## src/rtl/open_list_cmd_adapter.sv

```systemverilog
// Command adapter in front of the systolic open-list min-queue: stages pushes in a FIFO,
// applies the post-command settle guard and returns popped minima. Optional: OPEN_LIST_BYPASS_EN.
module open_list_cmd_adapter #(
  parameter int unsigned DATA_WIDTH    = 16,
  parameter int unsigned QUEUE_SIZE    = 2048,
  parameter int unsigned FIFO_DEPTH    = 4,
  parameter int unsigned SETTLE_CYCLES = 1,
  localparam int unsigned CNT_W        = $clog2(2 * QUEUE_SIZE + 1)
) (
  input  logic                  CLK,
  input  logic                  RST,
  input  logic                  s_push_valid,
  output logic                  s_push_ready,
  input  logic [DATA_WIDTH-1:0] s_push_f,
  input  logic                  s_pop_valid,
  output logic                  s_pop_ready,
  output logic                  m_pop_valid,
  input  logic                  m_pop_ready,
  output logic [DATA_WIDTH-1:0] m_pop_f,
  output logic                  q_wrt,
  output logic                  q_read,
  output logic [DATA_WIDTH-1:0] q_node_f,
  input  logic                  q_full,
  input  logic                  q_empty,
  input  logic [DATA_WIDTH-1:0] q_head_f,
  output logic [CNT_W-1:0]      o_count
);

  localparam int unsigned CAPACITY = 2 * QUEUE_SIZE;
  localparam int unsigned PTR_W    = $clog2(FIFO_DEPTH);
  localparam int unsigned LVL_W    = PTR_W + 1;
  localparam int unsigned GUARD_W  = (SETTLE_CYCLES > 0) ? $clog2(SETTLE_CYCLES + 1) : 1;

  typedef enum logic [1:0] {
    StIdle,
    StWait,
    StHold
  } state_e;

  state_e                r_state;
  state_e                w_state_next;

  logic [DATA_WIDTH-1:0] r_fifo_mem [FIFO_DEPTH];
  logic [PTR_W-1:0]      r_wr_ptr;
  logic [PTR_W-1:0]      r_rd_ptr;
  logic [LVL_W-1:0]      r_fifo_level;
  logic [GUARD_W-1:0]    r_guard;
  logic [CNT_W-1:0]      r_count;
  logic [DATA_WIDTH-1:0] r_result;

  logic                  w_fifo_empty;
  logic                  w_fifo_full;
  logic [DATA_WIDTH-1:0] w_fifo_head;
  logic                  w_push_acc;
  logic                  w_pop_acc;
  logic                  w_settled;
  logic                  w_pop_ok;
  logic                  w_below_cap;

  logic                  w_wrt;
  logic                  w_rd;
  logic                  w_fifo_pop;
  logic                  w_issue;
  logic                  w_cnt_inc;
  logic                  w_cnt_dec;
  logic [DATA_WIDTH-1:0] w_capture_f;

  // ---------------------------------------------------------------------------
  // Push staging FIFO
  // ---------------------------------------------------------------------------
  assign w_fifo_empty = (r_fifo_level == '0);
  assign w_fifo_full  = (r_fifo_level == LVL_W'(FIFO_DEPTH));
  assign w_fifo_head  = r_fifo_mem[r_rd_ptr];
  assign w_push_acc   = s_push_valid && !w_fifo_full;
  assign s_push_ready = !w_fifo_full;

  // Storage needs no reset: q_node_f is gated by q_wrt and the level tracks validity.
  always_ff @(posedge CLK) begin
    if (w_push_acc) begin
      r_fifo_mem[r_wr_ptr] <= s_push_f;
    end
  end

  always_ff @(posedge CLK or posedge RST) begin
    if (RST) begin
      r_wr_ptr     <= '0;
      r_rd_ptr     <= '0;
      r_fifo_level <= '0;
    end else begin
      if (w_push_acc) begin
        r_wr_ptr <= r_wr_ptr + PTR_W'(1);
      end
      if (w_fifo_pop) begin
        r_rd_ptr <= r_rd_ptr + PTR_W'(1);
      end
      case ({w_push_acc, w_fifo_pop})
        2'b10:   r_fifo_level <= r_fifo_level + LVL_W'(1);
        2'b01:   r_fifo_level <= r_fifo_level - LVL_W'(1);
        default: r_fifo_level <= r_fifo_level;
      endcase
    end
  end

  // ---------------------------------------------------------------------------
  // Settle guard and occupancy
  // ---------------------------------------------------------------------------
  assign w_settled   = (r_guard == '0);
  assign w_below_cap = (r_count < CNT_W'(CAPACITY));
  assign w_pop_acc   = s_pop_valid && (r_state == StIdle);
  assign w_pop_ok    = (r_state == StWait) && w_settled;

  always_ff @(posedge CLK or posedge RST) begin
    if (RST) begin
      r_guard <= '0;
    end else if (w_wrt || w_rd) begin
      r_guard <= GUARD_W'(SETTLE_CYCLES);
    end else if (!w_settled) begin
      r_guard <= r_guard - GUARD_W'(1);
    end
  end

  always_ff @(posedge CLK or posedge RST) begin
    if (RST) begin
      r_count <= '0;
    end else begin
      case ({w_cnt_inc, w_cnt_dec})
        2'b10:   r_count <= r_count + CNT_W'(1);
        2'b01:   r_count <= r_count - CNT_W'(1);
        default: r_count <= r_count;
      endcase
    end
  end

  always_ff @(posedge CLK or posedge RST) begin
    if (RST) begin
      r_result <= '0;
    end else if (w_issue) begin
      r_result <= w_capture_f;
    end
  end

  assign m_pop_f = r_result;
  assign o_count = r_count;

  // ---------------------------------------------------------------------------
  // Pop FSM: state register
  // ---------------------------------------------------------------------------
  always_ff @(posedge CLK or posedge RST) begin
    if (RST) begin
      r_state <= StIdle;
    end else begin
      r_state <= w_state_next;
    end
  end

  // Pop FSM: next state
  always_comb begin
    w_state_next = r_state;
    unique case (r_state)
      StIdle: begin
        if (w_pop_acc) begin
          w_state_next = StWait;
        end
      end
      StWait: begin
        if (w_issue) begin
          w_state_next = StHold;
        end
      end
      StHold: begin
        if (m_pop_ready) begin
          w_state_next = StIdle;
        end
      end
      default: w_state_next = StIdle;
    endcase
  end

  // Pop FSM: outputs and single-command arbitration (pop side wins over pushes)
  always_comb begin
    w_wrt       = 1'b0;
    w_rd        = 1'b0;
    w_fifo_pop  = 1'b0;
    w_issue     = 1'b0;
    w_cnt_inc   = 1'b0;
    w_cnt_dec   = 1'b0;
    w_capture_f = q_head_f;

    s_pop_ready = (r_state == StIdle);
    m_pop_valid = (r_state == StHold);

    if (w_pop_ok && !q_empty && w_fifo_empty) begin
      w_rd      = 1'b1;
      w_issue   = 1'b1;
      w_cnt_dec = 1'b1;
`ifdef OPEN_LIST_BYPASS_EN
    end else if (w_pop_ok && !w_fifo_empty) begin
      w_fifo_pop = 1'b1;
      w_issue    = 1'b1;
      if (q_empty || (w_fifo_head < q_head_f)) begin
        // Staged value is the true minimum: hand it back without touching the queue.
        w_capture_f = w_fifo_head;
      end else begin
        // Replace keeps occupancy constant, so it is legal even when the queue is full.
        w_wrt = 1'b1;
        w_rd  = 1'b1;
      end
`endif
    end else if (!w_fifo_empty && !q_full && w_below_cap) begin
      w_wrt      = 1'b1;
      w_fifo_pop = 1'b1;
      w_cnt_inc  = 1'b1;
    end

    q_wrt    = w_wrt;
    q_read   = w_rd;
    q_node_f = w_wrt ? w_fifo_head : '0;
  end

endmodule

```

## config.mk

```make
export PLATFORM = ihp-sg13g2
export DESIGN_NAME = open_list_cmd_adapter
export DESIGN_NICKNAME = d
export VERILOG_FILES = /design/src/rtl/open_list_cmd_adapter.sv
export SDC_FILE = /design/constraint.sdc
export NUM_CORES = 1
export LEC_CHECK = 0
export ABC_AREA = 1
export ABC_CLOCK_PERIOD_IN_PS = 1500
export BUFFER_PORTS_ARGS = -buffer_cell sg13g2_buf_2
export CORE_MARGIN = 17
export CORE_UTILIZATION = 45
export DETAILED_ROUTE_END_ITERATION = 10
export GPL_ROUTABILITY_DRIVEN = 0
export PLACE_DENSITY = 0.7
export SYNTH_ARGS = -nofsm -noshare
export SYNTH_HDL_FRONTEND = slang
export SYNTH_SLANG_ARGS = --single-unit
```

## constraint.sdc

```tcl
create_clock -name CLK -period 1.5 [get_ports CLK]
set_input_delay 0 -clock CLK [delete_from_list [all_inputs] [get_ports CLK]]
set_output_delay 0 -clock CLK [all_outputs]
set_load 0.005 [all_outputs]
```

Word-level counts from Yosys, hierarchy flattened
Memories as Yosys holds them, arrays and structs flattened.
Cells that the tools add are included.
{"block": "classes", "bitwise": 1, "muxes": 14, "n_reduce_logical": 17, "order_cmp": 1, "add_sub_neg": 7, "eq_ne": 10}
{"operator": "13-bit case mux with 2 select lines", "count": 1}
{"operator": "16-bit two-way mux", "count": 1}
{"operator": "13-bit by 1-bit adder with 13-bit output (second input constant)", "count": 1}
{"operator": "13-bit < comparator (second input constant)", "count": 1}
{"operator": "13-bit by 1-bit subtractor with 13-bit output (second input constant)", "count": 1}
{"operator": "1-bit logical AND", "count": 7}
{"operator": "1-bit two-way mux", "count": 7}
{"operator": "2-bit by 1-bit == test with 1-bit output (second input constant)", "count": 3}
{"operator": "2-bit == test (second input constant)", "count": 3}
{"operator": "2-bit two-way mux", "count": 3}
{"operator": "2-bit case mux with 3 select lines", "count": 1}
{"operator": "3-bit case mux with 2 select lines", "count": 1}
{"operator": "2-bit by 1-bit adder with 2-bit output (second input constant)", "count": 2}
{"operator": "1-bit zero test", "count": 4}
{"operator": "2-bit by 1-bit != test with 1-bit output (second input constant)", "count": 2}
{"operator": "2-bit nonzero test", "count": 2}
{"operator": "3-bit by 1-bit adder with 3-bit output (second input constant)", "count": 1}
{"operator": "3-bit == test (second input constant)", "count": 1}
{"operator": "3-bit zero test", "count": 1}
{"operator": "3-bit AND reduction", "count": 1}
{"operator": "3-bit by 1-bit subtractor with 3-bit output (second input constant)", "count": 1}
{"operator": "2-bit zero test", "count": 1}
{"operator": "2-bit != test (second input constant)", "count": 1}
{"operator": "1-bit logical OR", "count": 1}
{"operator": "2 further kinds", "count": 2}
{"block": "totals", "n_memories": 1, "ram_bits": 64, "register_bits": 39}
{"memory": "r_fifo_mem", "words": 4, "word_bits": 16, "read_ports": 1, "rd_clocked_by_memory_dff": 0, "write_ports": 1, "line": "43", "rtl": "logic [DATA_WIDTH-1:0] r_fifo_mem [FIFO_DEPTH];"}

Depth between registers and ports, before layout
Gate-level depths: netlist of the first run.
{"block": "logic_depth", "word_depth": 8, "ltp_mapped": 22, "depth_no_buf": 22}

Worst setup path after synthesis of the first run
Ideal clock, no wire load.
{"block": "synth_path", "path_kind": "register to register", "start": "reg r_fifo_level[0]", "end": "reg r_count[12] (netlist: o_count[12])", "stages_incl_launch_ff": 21, "t_arrival_ns": 1.440, "required_ns": 1.380, "n_path_buf": 0, "slack_ns": -0.060, "period_less_slack_ns": 1.560, "path_cell_list": "dfrbpq_1 > nor3_2 > nand2_2 > nor2_2 > a21oi_2 > nand2_2 > nand3_1 > nand2_2 > nand2_2 > nand2_2 > nand2_2 > nand2_2 > nand3_1 > nand2_2 > nand3_1 > and2_2 > nand2_2 > nand2_2 > nor2_1 > nor2_1 > nor2_1"}
{"block": "synth_between", "elab_chain_cells": 8, "elab_cells_between_ends": 12}
{"element": "from (decl)", "line": "46", "rtl": "logic [LVL_W-1:0] r_fifo_level;"}
{"element": "from (signal assigned)", "line": "97", "rtl": "2'b10: r_fifo_level <= r_fifo_level + LVL_W'(1);"}
{"element": "from (signal assigned)", "line": "98", "rtl": "2'b01: r_fifo_level <= r_fifo_level - LVL_W'(1);"}
{"element": "from (signal assigned)", "line": "99", "rtl": "default: r_fifo_level <= r_fifo_level;"}
{"element": "3-bit zero test (*)", "line": "71", "rtl": "assign w_fifo_empty = (r_fifo_level == '0);"}
{"element": "1-bit zero test", "line": "209", "rtl": "end else if (!w_fifo_empty && !q_full && w_below_cap) begin"}
{"element": "1-bit logical AND (2 in a row)", "line": "209"}
{"element": "1-bit two-way mux", "line": "209"}
{"element": "1-bit two-way mux", "line": "192", "rtl": "if (w_pop_ok && !q_empty && w_fifo_empty) begin"}
{"element": "2-bit by 1-bit == test with 1-bit output or 2-bit == test (tied branches)", "line": "126", "rtl": "case ({w_cnt_inc, w_cnt_dec})"}
{"element": "13-bit case mux with 2 select lines or 2-bit nonzero test (tied branches)"}
{"element": "to (signal assigned)", "line": "127", "rtl": "2'b10: r_count <= r_count + CNT_W'(1);"}
{"element": "to (signal assigned)", "line": "128", "rtl": "2'b01: r_count <= r_count - CNT_W'(1);"}
{"element": "to (signal assigned)", "line": "129", "rtl": "default: r_count <= r_count;"}
{"element": "to (decl)", "line": "48", "rtl": "logic [CNT_W-1:0] r_count;"}
Every way passes the cells marked *; elsewhere a longest branch is shown, timed or not.
A chain may end at the register's enable or synchronous reset.

Worst setup path after layout of the first run
{"block": "layout_path", "start": "reg r_state[1]", "end": "reg r_count[12] (netlist: o_count[12])"}
{"block": "layout_between", "elab_chain_cells": 7, "elab_cells_between_ends": 10}
{"element": "from (decl)", "line": "40", "rtl": "state_e r_state;"}
{"element": "from (signal assigned)", "line": "150", "rtl": "r_state <= StIdle;"}
{"element": "from (signal assigned)", "line": "152", "rtl": "r_state <= w_state_next;"}
{"element": "2-bit by 1-bit == test with 1-bit output (*)", "line": "110", "rtl": "assign w_pop_ok = (r_state == StWait) && w_settled;"}
{"element": "1-bit logical AND (*)", "line": "110"}
{"element": "1-bit logical AND (*) (2 in a row)", "line": "192"}
{"element": "1-bit two-way mux", "line": "192"}
{"element": "2-bit by 1-bit == test with 1-bit output or 2-bit == test (tied branches)", "line": "126"}
{"element": "13-bit case mux with 2 select lines or 2-bit nonzero test (tied branches)"}
Marks and branches as above.

==> results of run 1 <==
## power by group through the flow
stage	Clock [mW]	Combinational [mW]	Sequential, mW
2_1_floorplan	0	2.02	5.83
3_3_place_gp	0	3.11	5.90
3_5_place_dp	0	3.21	5.94
4_1_cts	2.54	3.51	5.92
5_1_grt	2.64	3.95	6.01
6_report	2.49	3.52	5.92
## Yosys cell counts (all sizes together), types with 3 or more instances
library cell / number / area (sq um)
nor2: 24 / 185
buf: 33 / 241
nand2: 101 / 784
nor3: 4 / 43.5
a21oi: 41 / 377
nand2b: 35 / 318
xnor2: 17 / 247
o21ai: 93 / 844
dfrbpq: 103 / 5050
nor2b: 3 / 30.8
mux2: 16 / 290
nand3: 26 / 236
inv: 59 / 328
## worst max path at each step
stage | depth (start not counted) | start | slack, ns | to
2_1_floorplan | 20 | r_fifo_level[2] | -0.05 | o_count[12]
3_3_place_gp | 22 | r_state[1] | -0.09 | o_count[12]
3_5_place_dp | 10 | r_state[1] | -0.17 | m_pop_f[1]
4_1_cts | 22 | r_state[1] | -0.16 | o_count[11]
5_1_grt | 20 | r_state[1] | -0.46 | o_count[11]
6_report | 20 | r_state[1] | -0.31 | o_count[12]
## logic make-up after synthesis
group,after synthesis,share of synthesized area [%]
and+or+nand+nor,194,17.8
AOI/OAI and AO/OA,137,13.9
xor gates and xnor gates,19,3.05
DFF,103,55.7
buffers and inverters,92,6.29
muxes,16,3.21
other,1,0.0802
## per-stage QoR
stage	std cells	setup WS, ns	hold slack, ns	instance area, sq um	setup TNS, ns
2_1_floorplan	625	-0.0463	0.0994	9520	-0.0724
3_3_place_gp	763	-0.0942	0.180	10700	-0.761
3_5_place_dp	763	-0.171	0.177	10700	-1.88
4_1_cts	885	-0.162	0.0249	12500	-1.01
5_1_grt	868	-0.459	0.0453	12500	-3.32
6_report	868	-0.308	0.0375	12500	-1.74
## final cells by class
cell class | instances | area share, %
clock buffer | 23 | 6.36
clock inverter | 9 | 0.393
inverter | 59 | 2.65
multi-input combinational | 366 | 27.8
sequential | 103 | 40.5
tie | 64 | 3.73
timing repair buffer | 244 | 18.5
## layer usage
| layer | vias up | track usage, % |
|---|---|---|
| Metal1 | 2433 | - |
| Metal4 | 0 | 0.600 |
| Metal2 | 2030 | 23.0 |
| Metal5 | - | 0 |
| Metal3 | 115 | 12.4 |
## state kept, by name, indices dropped and copies added (netlist names)
signal	count
r_fifo_mem	64
m_pop_f	16
o_count	13
r_fifo_level	3
r_rd_ptr	2
r_state	2
r_wr_ptr	2
r_guard	1
## critical path: stages (launching register included)
cell and delay, ns:
dfrbpq_2 0.19, inv_4 0.03, nand2_2 0.05, nor2_2 0.08
nand2_2 0.12, xnor2_1 0.18, nand3_1 0.19, nand2_2 0.08
nand2_2 0.05, nand2_2 0.04, nand2_2 0.06, nand2_2 0.04
nand3_1 0.10, nand2_2 0.07, nand3_1 0.07, and2_2 0.12
nand2_2 0.04, nand2_2 0.06, nor2_2 0.06, nor2_2 0.04
nor2_2 0.04
## repair_timing
item,CTS,global route
hold endpoints to repair,82,0
resized for setup,6,7
hold buffers,34,0
pin swaps,4,10
setup buffers,56,6
endpoints found under the setup margin,15,50
==> run summary, run 1 <==
DIE HEIGHT - 176 um
Sw Pwr - 3.17 mW
synth warn - 1
port buffer count - 88
io pins - 89
Req. time, crit path - 1.68 ns
min cycle time layout - 1.81 ns
syn avg cell area - 16.1 sq um
max-fanout violation count - 1
Power Total - 11.9 mW
row cnt - 37
clock slew at reported path FFs - 0.03 ns
final hold vios - 0
H-tree levels - 4
Storage cell area - 5050 sq um
DRC violations left - 0
Metal4 wire length - 777 um
R2R Path Start - r_state[1]
HPWL Detailed - 13.2 mm
combinational power share - 29.5%
Worst Hold Endpoint - r_rd_ptr[0]
Worst R2R Setup Slack - -0.31 ns
Die ar. - 30900 sq um
commonest non-fill, non-tap cells in the layout - buf_1 (112), dfrbpq_1 (100), buf_2 (98)
Tap Cells - 0
sequential share of power - 49.6%
multi-input combinational cell area - 3460 sq um
max-cap viol count - 0
Initial Util - 45.9%
Clock power frac - 20.9%
initial drt markers - 203
violated checks - fanout limit, setup timing
Setup WS post-layout - -0.308 ns
initial antenna violation count - 0
flops & latches, synth - 103
most common cell after layout, fill and taps aside - buf_1
core area - 19700 sq um
Worst setup EP type - register
largest net degree at the start of global routing - 17
pwr dens - 957 nW/um^2
FMAX - 0.553 GHz
area delta synth->final - 37.6%
Metal3 wire len - 7.84 mm
Worst Hold Path Cells - 4
final setup violation count - 9
sw frac - 26.6%
max-slew violations - 0
clock tree from TritonCTS - built
share of layout cells above drive strength 1 - 17.7%
Max Used Layer - Metal4
fillers - 1035
Post-Route WL - 19.0 mm
ys flop type - dfrbpq_1
wire length on Metal2 - 10.4 mm
Slew @ Worst Pin - 0.251 ns
Final Util - 63.1%
via density per instance - 5.27
startpoint types - register
Tcrit/Tclk final - 121%
mapped cell area - 9050 sq um
CTS buffer count - 17
Seq/Total Area, Yosys - 55.7%
DR WL/cell - 21.9 um
Max FO, Critical Path - 6
clk sinks - 103
Post-Syn Instances - 562
Worst Path Arrival - 1.99 ns
peak supply drop - 17500 uV
clk_skew - 0.00453 ns
post-route ant nets - 0
RSZ-0062 raised after global routing - true
first-pass iteration count of the detailed router - 4
GRT Util Overall - 8.67%
Leak - 537 nW
P_int - 8.76 mW
distinct cell type count after synthesis - 26
Post-layout nets - 894
hold path start - q_full
Setup Crit Path Kind - register to register
Max-slew headroom - 90.0%
CTS Root Buffer Type - buf_8
global-route wire length before repair - 30.7 mm
Chip Width - 176 um
antenna cells - 0
vias in the first global route - 4737
worst hold path class - primary input to register
Clock Path Buffers - 2
via count - 4578
reg2reg end - o_count[12]
total grt overflow - 0
number of cells on the worst reg-to-reg path - 20
result of the run - complete, but fails checks
worst-skew pair later-pin latency - 0.30 ns
No activity file was read; power rests on OpenSTA's default activity.
==> run 2: changes to the inputs <==
--- a/config.mk
+++ b/config.mk
@@ -5,14 +5,13 @@
 export SDC_FILE = /design/constraint.sdc
 export NUM_CORES = 1
 export LEC_CHECK = 0
-export ABC_AREA = 1
 export ABC_CLOCK_PERIOD_IN_PS = 1500
 export BUFFER_PORTS_ARGS = -buffer_cell sg13g2_buf_2
 export CORE_MARGIN = 17
 export CORE_UTILIZATION = 45
 export DETAILED_ROUTE_END_ITERATION = 10
 export GPL_ROUTABILITY_DRIVEN = 0
-export PLACE_DENSITY = 0.7
+export PLACE_DENSITY = 0.71
 export SYNTH_ARGS = -nofsm -noshare
 export SYNTH_HDL_FRONTEND = slang
 export SYNTH_SLANG_ARGS = --single-unit
==> run 2 against run 1 <==
The flow finishes with violations (fanout limit); critical path depth decreased by 16; power is 12% lower; final area decreased by 13%; die area shrank 4.1%; clock power shrank 41%; via count fell by 35%; register-to-register slack improved by 0.49 ns; clock skew shrank 0.00071 ns; area after synthesis is 5.1% lower; global-route usage decreased by 2.0 points; core utilization is 5.5 points lower; first-iteration DRC count fell by 44%.
==> run summary, run 2 <==
result of the run - complete, but fails checks
violated checks - fanout limit
Worst R2R Setup Slack - 0.18 ns (+0.49 ns)
Final Util - 57.6% (-5.5 points)
io pins - 89 (unchanged)
total grt overflow - 0 (unchanged)
synth warn - 1 (unchanged)
RSZ-0062 raised after global routing - false
most common cell in the netlist - dfrbpq_1
max-fanout violation count - 1 (unchanged)
share of layout cells above drive strength 1 - 22.0% (+4.3 points)
Metal4 wire length - 120 um (-85%)
DIE HEIGHT - 172 um (-2.1%)
max-slew violations - 0 (unchanged)
via density per instance - 5.44 (+3.2%)
global-route wire length before repair - 22.1 mm (-28%)
ys flop type - dfrbpq_1
Compound-Gate Fraction of Synth Area - 1.16% (-13 points)
antenna cells - 0 (unchanged)
initial antenna violation count - 0 (unchanged)
CTS buffer count - 17 (unchanged)
max reg flops - 64 (unchanged)
first-pass iteration count of the detailed router - 4 (unchanged)
largest cells by area after synthesis - dfrbpq_1 (59%), mux2_1 (18%), mux4_1 (7.1%)
startpoint types - register
Slew @ Worst Pin - 0.281 ns (+0.0294 ns)
flops & latches, synth - 103 (unchanged)
Power Total - 10.5 mW (-12%)
Req. time, crit path - 1.50 ns (-0.18 ns)
DR WL/cell - 26.0 um (+19%)
max-cap viol count - 0 (unchanged)
wire length on Metal2 - 7.95 mm (-23%)
Setup Crit Path Kind - register to output pin
mapped cell area - 8600 sq um (-5.1%)
Tcrit/Tclk final - 91.6% (-29 points)
syn avg cell area - 26.0 sq um (+61%)
vias in the first global route - 3296 (-30%)
R2R Path Start - r_fifo_level[0]
commonest non-fill, non-tap cells in the layout - dfrbpq_1 (103), buf_2 (96), mux2_1 (83)
fillers - 958 (-7.4%)
HPWL Detailed - 10.7 mm (-19%)
clock slew at reported path FFs - 0.04 ns (about the same)
post-route ant nets - 0 (unchanged)
CTS Root Buffer Type - buf_4
via count - 2989 (-35%)
Tap Cells - 0 (unchanged)
FMAX - 0.728 GHz (+32%)
peak supply drop - 22800 uV (+31%)
cell taking the most area after synthesis - dfrbpq_1
Chip Width - 172 um (-2.1%)
core area - 18700 sq um (-5.0%)
Leak - 574 nW (+6.9%)
H-tree levels - 4 (unchanged)
clk sinks - 103 (unchanged)
Post-Route WL - 14.3 mm (-25%)
Top reg by flops - r_fifo_mem
Worst Path Arrival - 1.37 ns (-0.62 ns)
pwr dens - 976 nW/um^2 (+1.9%)
XOR/XNOR Fraction of Synth Area - 3.38% (+0.33 points)
top-area cell type share of the netlist area - 58.7% (+3.0 points)
Die ar. - 29700 sq um (-4.1%)
initial drt markers - 113 (-44%)
DRC violations left - 0 (unchanged)
setup TNS - 0 ns (+1.74 ns)
most common cell after layout, fill and taps aside - dfrbpq_1
Post-Syn Instances - 331 (-41%)
worst-skew pair later-pin latency - 0.34 ns (+0.04 ns)
Clock Path Buffers - 2 (unchanged)
Post-layout nets - 581 (-35%)
Inst Count DP - 485 (-36%)
synth cell count leaders - dfrbpq_1 (103), mux2_1 (83), and2_1 (16), mux4_1 (16), xnor2_1 (11)
final setup violation count - 0 (-9)
port buffer count - 88 (unchanged)
clock tree from TritonCTS - built
largest family of logic cells by synthesized area - multiplexers
final non-filler cell total - 549 (-37%)
Metal3 wire len - 6.20 mm (-21%)
GRT Util Overall - 6.64% (-2.0 points)
clk_skew - 0.00383 ns (-0.000708 ns)
placed instance area - 9740 sq um (-9.1%)
distinct cell type count after synthesis - 33 (+27%)
min cycle time layout - 1.37 ns (-0.434 ns)
final hold vios - 0 (unchanged)
largest net degree at the start of global routing - 17 (unchanged)
Max-slew headroom - 88.8% (-1.2 points)
Worst setup EP type - output pin
row cnt - 36 (-2.7%)
DP Worst Slack - 0.105 ns (+0.276 ns)
worst hold path class - primary input to async pin
area delta synth->final - 25.6%
number of cells on the worst reg-to-reg path - 6 (-70%)
mux contribution to synthesized area - 24.6% (+21 points)
Setup WS post-layout - 0.126 ns (+0.434 ns)
reg2reg end - r_fifo_mem[0][14]
Initial Util - 45.9% (about the same)
Seq/Total Area, Yosys - 58.7% (+3.0 points)
hold slack - 0.0355 ns (-0.00197 ns)
Max FO, Critical Path - 6 (unchanged)
Final Cell Area - 10800 sq um (-13%)
post-synthesis simple-gate area fraction - 8.02% (-9.7 points)
## run 2: changes by cell type after synthesis, moves of 30 or more
cell	delta
nand2b_1	-30
mux2_1	+67
buf_1	-30
a21oi_1	-39
inv_1	-52
o21ai_1	-87
nand2_1	-79
## run 2: kinds of logic after synthesis
kind of cell	Yosys count
compound gates	10
simple gates	70
buf+inv	28
xor+xnor	20
other cells	1
flops	103
mux	99
## run 2: what timing repair did
action,in CTS,in global routing
setup buffers,0,2
hold endpoints to repair,87,0
setup endpoints to repair,0,7
hold buffers,36,0
gates resized for setup,0,4
## run 2: worst max-delay path by stage
stage | from | slack (ns) | cells after the start | end
after floorplan | r_fifo_level[0] | 0.37 | 7 | o_count[4]
after global placement | r_fifo_level[0] | 0.18 | 6 | r_fifo_mem[0][11]
after detailed placement | r_fifo_level[0] | 0.11 | 6 | r_fifo_mem[0][14]
after CTS | o_count[12] | 0.003 | 6 | q_node_f[13]
after global routing | r_rd_ptr[0] | 0.04 | 4 | q_node_f[10]
final | r_rd_ptr[0] | 0.13 | 4 | q_node_f[10]
## run 2: area by class of cell
cell class                      count  area [sq um]  share of cell area (%)
Clock buffer                       17           392                    3.63
Clock inverter                      9          49.0                   0.454
Inverter                            5          27.2                   0.252
Timing Repair Buffer              152          1620                    15.0
Multi-Input combinational cell    199          3200                    29.7
Tie cell                           64           464                    4.30
Sequential cell                   103          5050                    46.7
## run 2: worst max-delay path: stages (launching register included)
cell,delay (ns)
dfrbpq_1,0.34
buf_2,0.25
mux4_1,0.28
and2_1,0.09
buf_2,0.07
## run 2: where the power goes
part           internal (mW)  switching [mW]  total, mW
Combinational           1.91           0.997       2.91
Clock                  0.823           0.660       1.48
Sequential              5.54           0.596       6.14
## run 2: per-layer routing
metal   share of wire [%]  global-route usage (%)
Metal5                  0                       0
Metal2                 56                    17.1
Metal3                 43                    10.3
Metal4               0.84                       0
